--- src/rtl/enc_pkg.sv ---
// Shared constants for the Pmod ENC encoder bank: step direction, counter mode,
// debounced-pin indices and the default bounds for the 160x120 cursor/colour knobs.
package enc_pkg;
    localparam logic DIR_INC   = 1'b0;
    localparam logic DIR_DEC   = 1'b1;
    localparam logic MODE_SAT  = 1'b0;
    localparam logic MODE_WRAP = 1'b1;

    localparam int P_A   = 0;
    localparam int P_B   = 1;
    localparam int P_BTN = 2;
    localparam int P_SWT = 3;

    // Channel 0 is cursor x (159), channel 1 cursor y (119), channel 2 colour (255).
    localparam int          SCR_CH  = 3;
    localparam logic [23:0] SCR_MAX = {8'd255, 8'd119, 8'd159};
endpackage

--- src/rtl/enc_channel.sv ---
// One encoder channel: synchronise and debounce A/B/BTN/SWT, decode one step per
// A rising edge, and keep a bounded wrapping or saturating position counter.
module enc_channel
    import enc_pkg::*;
#(
    parameter int               WIDTH      = 8,
    parameter logic [WIDTH-1:0] MAX        = 8'd159,
    parameter logic [WIDTH-1:0] INIT       = '0,
    parameter logic             WRAP       = MODE_SAT,
    parameter int               DEB_CYCLES = 5000,
    parameter int               FAST_STEP  = 8
) (
    input  logic             clk,
    input  logic             rst,
    input  logic             a,
    input  logic             b,
    input  logic             btn,
    input  logic             swt,
    output logic [WIDTH-1:0] pos,
    output logic             changed,
    output logic             btn_evt
);
    localparam int CW = (DEB_CYCLES > 1) ? $clog2(DEB_CYCLES) : 1;
    localparam logic [CW-1:0]  CNT_LAST = CW'(DEB_CYCLES - 1);
    localparam logic [WIDTH:0] M_EXT    = {1'b0, MAX};
    localparam logic [WIDTH:0] MOD      = {1'b0, MAX} + (WIDTH+1)'(1);

    logic [3:0]         sync1, sync2, deb;
    logic [3:0][CW-1:0] cnt;
    logic               a_q, btn_q;
    logic               a_rise, btn_rise;
    logic [WIDTH:0]     p, s, sum, step_val;
    logic [WIDTH-1:0]   nxt;

    always_ff @(posedge clk or posedge rst) begin
        if (rst) begin
            sync1 <= '0;
            sync2 <= '0;
        end else begin
            sync1 <= {swt, btn, b, a};
            sync2 <= sync1;
        end
    end

    // Debounced value only moves after DEB_CYCLES consecutive disagreeing samples.
    always_ff @(posedge clk or posedge rst) begin
        if (rst) begin
            cnt <= '0;
            deb <= '0;
        end else begin
            for (int i = 0; i < 4; i++) begin
                if (sync2[i] == deb[i]) begin
                    cnt[i] <= '0;
                end else if (cnt[i] == CNT_LAST) begin
                    deb[i] <= sync2[i];
                    cnt[i] <= '0;
                end else begin
                    cnt[i] <= cnt[i] + 1'b1;
                end
            end
        end
    end

    assign a_rise   = deb[P_A] & ~a_q;
    assign btn_rise = deb[P_BTN] & ~btn_q;

    always_comb begin
        p        = {1'b0, pos};
        s        = deb[P_SWT] ? (WIDTH+1)'(FAST_STEP) : (WIDTH+1)'(1);
        sum      = p + s;
        step_val = p;
        case (deb[P_B])
            DIR_INC: begin
                if (sum > M_EXT) step_val = (WRAP == MODE_WRAP) ? sum - MOD : M_EXT;
                else             step_val = sum;
            end
            DIR_DEC: begin
                if (p < s) step_val = (WRAP == MODE_SAT) ? '0 : p + MOD - s;
                else       step_val = p - s;
            end
            default: step_val = p;
        endcase
        nxt = pos;
        if (btn_rise)    nxt = INIT;
        else if (a_rise) nxt = step_val[WIDTH-1:0];
    end

    always_ff @(posedge clk or posedge rst) begin
        if (rst) begin
            a_q     <= 1'b0;
            btn_q   <= 1'b0;
            pos     <= INIT;
            changed <= 1'b0;
            btn_evt <= 1'b0;
        end else begin
            a_q     <= deb[P_A];
            btn_q   <= deb[P_BTN];
            pos     <= nxt;
            changed <= (nxt != pos);
            btn_evt <= btn_rise;
        end
    end
endmodule

--- src/rtl/pmod_enc_bank.sv ---
// Bank of independent Pmod ENC channels; slices the packed per-channel
// parameters and ports into one enc_channel instance each.
module pmod_enc_bank
    import enc_pkg::*;
#(
    parameter int                      NUM_CH     = SCR_CH,
    parameter int                      WIDTH      = 8,
    parameter logic [NUM_CH*WIDTH-1:0] MAX_VAL    = SCR_MAX,
    parameter logic [NUM_CH*WIDTH-1:0] INIT_VAL   = '0,
    parameter logic [NUM_CH-1:0]       WRAP_MASK  = 3'b100,
    parameter int                      DEB_CYCLES = 5000,
    parameter int                      FAST_STEP  = 8
) (
    input  logic                      clk,
    input  logic                      rst,
    input  logic [NUM_CH-1:0]         enc_a,
    input  logic [NUM_CH-1:0]         enc_b,
    input  logic [NUM_CH-1:0]         enc_btn,
    input  logic [NUM_CH-1:0]         enc_swt,
    output logic [NUM_CH*WIDTH-1:0]   pos,
    output logic [NUM_CH-1:0]         changed,
    output logic [NUM_CH-1:0]         btn_evt
);
    for (genvar ch = 0; ch < NUM_CH; ch++) begin : g_ch
        enc_channel #(
            .WIDTH      (WIDTH),
            .MAX        (MAX_VAL[ch*WIDTH +: WIDTH]),
            .INIT       (INIT_VAL[ch*WIDTH +: WIDTH]),
            .WRAP       (WRAP_MASK[ch]),
            .DEB_CYCLES (DEB_CYCLES),
            .FAST_STEP  (FAST_STEP)
        ) u_ch (
            .clk     (clk),
            .rst     (rst),
            .a       (enc_a[ch]),
            .b       (enc_b[ch]),
            .btn     (enc_btn[ch]),
            .swt     (enc_swt[ch]),
            .pos     (pos[ch*WIDTH +: WIDTH]),
            .changed (changed[ch]),
            .btn_evt (btn_evt[ch])
        );
    end
endmodule

--- config.mk ---
export PLATFORM = ihp-sg13g2
export DESIGN_NAME = pmod_enc_bank
export DESIGN_NICKNAME = d
export VERILOG_FILES = /design/src/rtl/enc_pkg.sv /design/src/rtl/enc_channel.sv /design/src/rtl/pmod_enc_bank.sv
export SDC_FILE = /design/constraint.sdc
export NUM_CORES = 1
export LEC_CHECK = 0
export BUFFER_PORTS_ARGS = -buffer_cell sg13g2_buf_4
export CORE_ASPECT_RATIO = 0.5
export CORE_UTILIZATION = 44
export DETAILED_ROUTE_END_ITERATION = 10
export PLACE_DENSITY = 0.73
export REMOVE_ABC_BUFFERS = 1
export SLEW_MARGIN = 30
export SYNTH_ARGS = -nofsm -noshare
export SYNTH_HDL_FRONTEND = slang
export SYNTH_SLANG_ARGS = --single-unit
--- constraint.sdc ---
create_clock -name clk -period 5.21 [get_ports clk]
set_input_delay 0.7815 -clock clk [delete_from_list [all_inputs] [get_ports clk]]
set_output_delay 0.7815 -clock clk [all_outputs]
set_load 0.03 [all_outputs]
==> impl_metrics.env <==
export IMPL_p_int_mw=3.57
export IMPL_skew_ns=0.00707
export IMPL_synth_top_area_cell="dfrbpq_1"
export IMPL_yosysTopAreaCellShare_pct=55.7
export IMPL_dieWidth_um=337
export IMPL_regArea_um2=11200
export IMPL_drtIter0Drc=426
export IMPL_port_buffers=43
export IMPL_max_slew_margin_pct=84.6
export IMPL_final_fill_count=2413
export IMPL_cts_htree_levels=3
export IMPL_grt_pass1_vias=8091
export IMPL_netlist_instances=1136
export IMPL_status="finished clean"
export IMPL_io_pins=44
export IMPL_clkPwrFrac_pct=40.2
export IMPL_pwr_share_seq_pct=58.2
export IMPL_antenna_found_initial=0
export IMPL_worstPathRequired_ns=5.27
export IMPL_ys_ff_latch=228
export IMPL_layout_nets=1240
export IMPL_whs_path_depth=0
export IMPL_synthDistinctLibCells=32
export IMPL_rsz0062_at_grt="no"
export IMPL_clkSlewWorstSetupHoldPaths_ns=0.02
export IMPL_grt_use_total_pct=6.31
export IMPL_dp_hpwl_um=21600
export IMPL_holdBufCountCts=0
export IMPL_powerDensity_nw_per_um2=184
export IMPL_syn_to_final_growth_pct=12.3
export IMPL_setup_viol=0
export IMPL_hold_path_class="reg2reg"
export IMPL_taps=0
export IMPL_vias_per_cell=6.33
export IMPL_initial_core_util_pct=45.2
export IMPL_synth_area_leaders="dfrbpq_1 56%, nor2_1 7.7%, xnor2_1 6.7%"
export IMPL_drv_fanout=0
export IMPL_clock_latency_ns=0.25
export IMPL_postCtsSetupBuffers=0
export IMPL_critPathKind="in2async"
export IMPL_p_sw_mw=0.578
export IMPL_tightest_slew_ns=0.387
export IMPL_multi_input_area_um2=8120
export IMPL_r2r_slack_ns=3.59
export IMPL_cp_end_kind="asynchronous set/reset pin"
export IMPL_ir_worst_vdd_mv=4.49
export IMPL_drc=0
export IMPL_layoutNonFillerInstCount=1228
export IMPL_wirelength_um=29400
export IMPL_grt_pass1_wl_um=49700
export IMPL_whs_ns=0.186
export IMPL_final_hold_viol_count=0
export IMPL_syn_area_um2=20100
export IMPL_grt_max_degree=9
export IMPL_drt_pass1_iter_count=4
export IMPL_swShare_pct=13.9
export IMPL_cts_resized=0
export IMPL_pwr_share_comb_pct=1.6
export IMPL_p_leak_nw=1510
export IMPL_drive_gt1_share_pct=7.41
export IMPL_worstPathMaxFanout=8
export IMPL_grt_overflow_total=0
export IMPL_post_route_period_util_pct=39.9
export IMPL_wire_per_inst_um=23.9
export IMPL_max_cap_viol_count=0
export IMPL_fin_crit_ns=2.08
export IMPL_finalMaxSlewViolations=0
export IMPL_synth_avg_cell_area_um2=17.7
export IMPL_cts_root_buf="buf_16"
export IMPL_fin_tns_setup_ns=0
export IMPL_cts_buffers=38
export IMPL_core_um2=44400
export IMPL_cts_buffer_depth=3
export IMPL_antenna_cells=0
export IMPL_gp_congestion=0.474
export IMPL_die_area_um2=62700
export IMPL_num_rows=39
export IMPL_final_common_cell="dfrbpq_1"
export IMPL_via_count=7777
export IMPL_postRouteAntennaNets=0
export IMPL_arrival_ns=2.14
export IMPL_rr_startpoint="g_ch[1].u_ch.pos[5]"
export IMPL_die_height_um=186
export IMPL_min_to="g_ch[1].u_ch.sync2[0]"
export IMPL_r2r_end="g_ch[1].u_ch.changed"
export IMPL_ys_seq_area_share_pct=55.7
export IMPL_synth_flop_cell="dfrbpq_1"
export IMPL_cts_tree="done"
export IMPL_ys_warn_count=1
export IMPL_dp_cells=1186
export IMPL_final_cell_mix="228 x dfrbpq_1, 212 x nor2_1, 93 x xnor2_1, 76 x nand2_1, 75 x xor2_1"
export IMPL_min_from="g_ch[1].u_ch.sync1[0]"
export IMPL_fmax_mhz=481
export IMPL_r2r_cells=7
export IMPL_numClockSinks=228
export IMPL_start_kind="input port"
-- layer usage --
layer	vias to the layer above	track usage, %	wire length [um]
Metal2	3528	16.6	16800
Metal4	0	0.0834	715
Metal1	4115	-	-
Metal5	-	0	0
Metal3	134	9.37	11900
-- power by group through the flow --
stage | Clock, mW | Combinational [mW] | Sequential, mW
after floorplan | 0 | 0.0431 | 2.45
after global placement | 0 | 0.0647 | 2.43
after detailed placement | 0 | 0.0674 | 2.43
after CTS | 1.69 | 0.0681 | 2.41
after global routing | 1.75 | 0.0753 | 2.42
final | 1.67 | 0.0671 | 2.41
-- cell type report --
class / instances / area share [%]
clock buffer: 41 / 8.25
clock inverter: 1 / 0.0483
timing repair buffer: 116 / 5.12
inverter: 41 / 0.990
multi-input combinational: 801 / 36.0
sequential: 228 / 49.6
-- worst max-delay path, stage by stage --
cell	delay, ns
buf_4	0.06
inv_1	0.10
buf_1	0.24
buf_1	0.25
buf_1	0.23
buf_1	0.22
buf_1	0.26
-- logic make-up after synthesis --
family | synth area share, %
buffers and inverters | 3.85
AO/OA/AOI/OAI | 4.87
flip-flops | 55.7
AND/OR/NAND/NOR | 22.3
multiplexers | 1.18
XOR/XNOR | 12.2
-- Yosys cell counts (5+ instances only) --
library cell / number
nor4_1: 16
dfrbpq_1: 228
xor2_1: 75
a221oi_1: 9
nor2_1: 212
nor3_1: 33
o21ai_1: 42
a21oi_1: 29
nand4_1: 30
nand3_1: 53
a22oi_1: 9
and2_1: 17
or3_1: 7
buf_2: 8
xnor2_1: 93
or2_1: 5
nor2b_1: 15
a21o_1: 6
and3_1: 29
buf_1: 54
nand2b_1: 22
mux2_1: 13
inv_1: 41
nand2_1: 76
-- registers in the layout, indices dropped and copies added, names as in the netlist --
| register | flops |
|---|---|
| g_ch.u_ch.btn_evt | 3 |
| g_ch.u_ch.a_q | 3 |
| g_ch.u_ch.deb | 12 |
| g_ch.u_ch.sync1 | 12 |
| g_ch.u_ch.pos | 24 |
| g_ch.u_ch.changed | 3 |
| g_ch.u_ch.btn_q | 3 |
| g_ch.u_ch.cnt | 156 |
| g_ch.u_ch.sync2 | 12 |
-- metrics by stage --
step | util [%] | power (mW) | worst slack, ns | cell area [um^2]
after detailed placement | 46.5 | 2.50 | 2.81 | 20700
final | 50.7 | 4.15 | 3.13 | 22500
after global routing | 50.7 | 4.24 | 2.99 | 22500
after CTS | 50.7 | 4.17 | 3.10 | 22500
after floorplan | - | 2.50 | 0.363 | 19500
after global placement | 46.5 | 2.50 | 2.86 | 20700
-- worst max path at each step --
stage | endpoint | startpoint | depth (start not counted) | slack, ns
after CTS | g_ch[0].u_ch.changed | rst | 7 | 3.10
final | g_ch[0].u_ch.pos[5] | rst | 7 | 3.13
after detailed placement | g_ch[0].u_ch.changed | rst | 7 | 2.81
after global routing | g_ch[0].u_ch.changed | rst | 7 | 2.99
after global placement | g_ch[0].u_ch.changed | rst | 7 | 2.86
after floorplan | g_ch[0].u_ch.a_q | rst | 1 | 0.36
No activity file was read; power rests on OpenSTA's default activity.
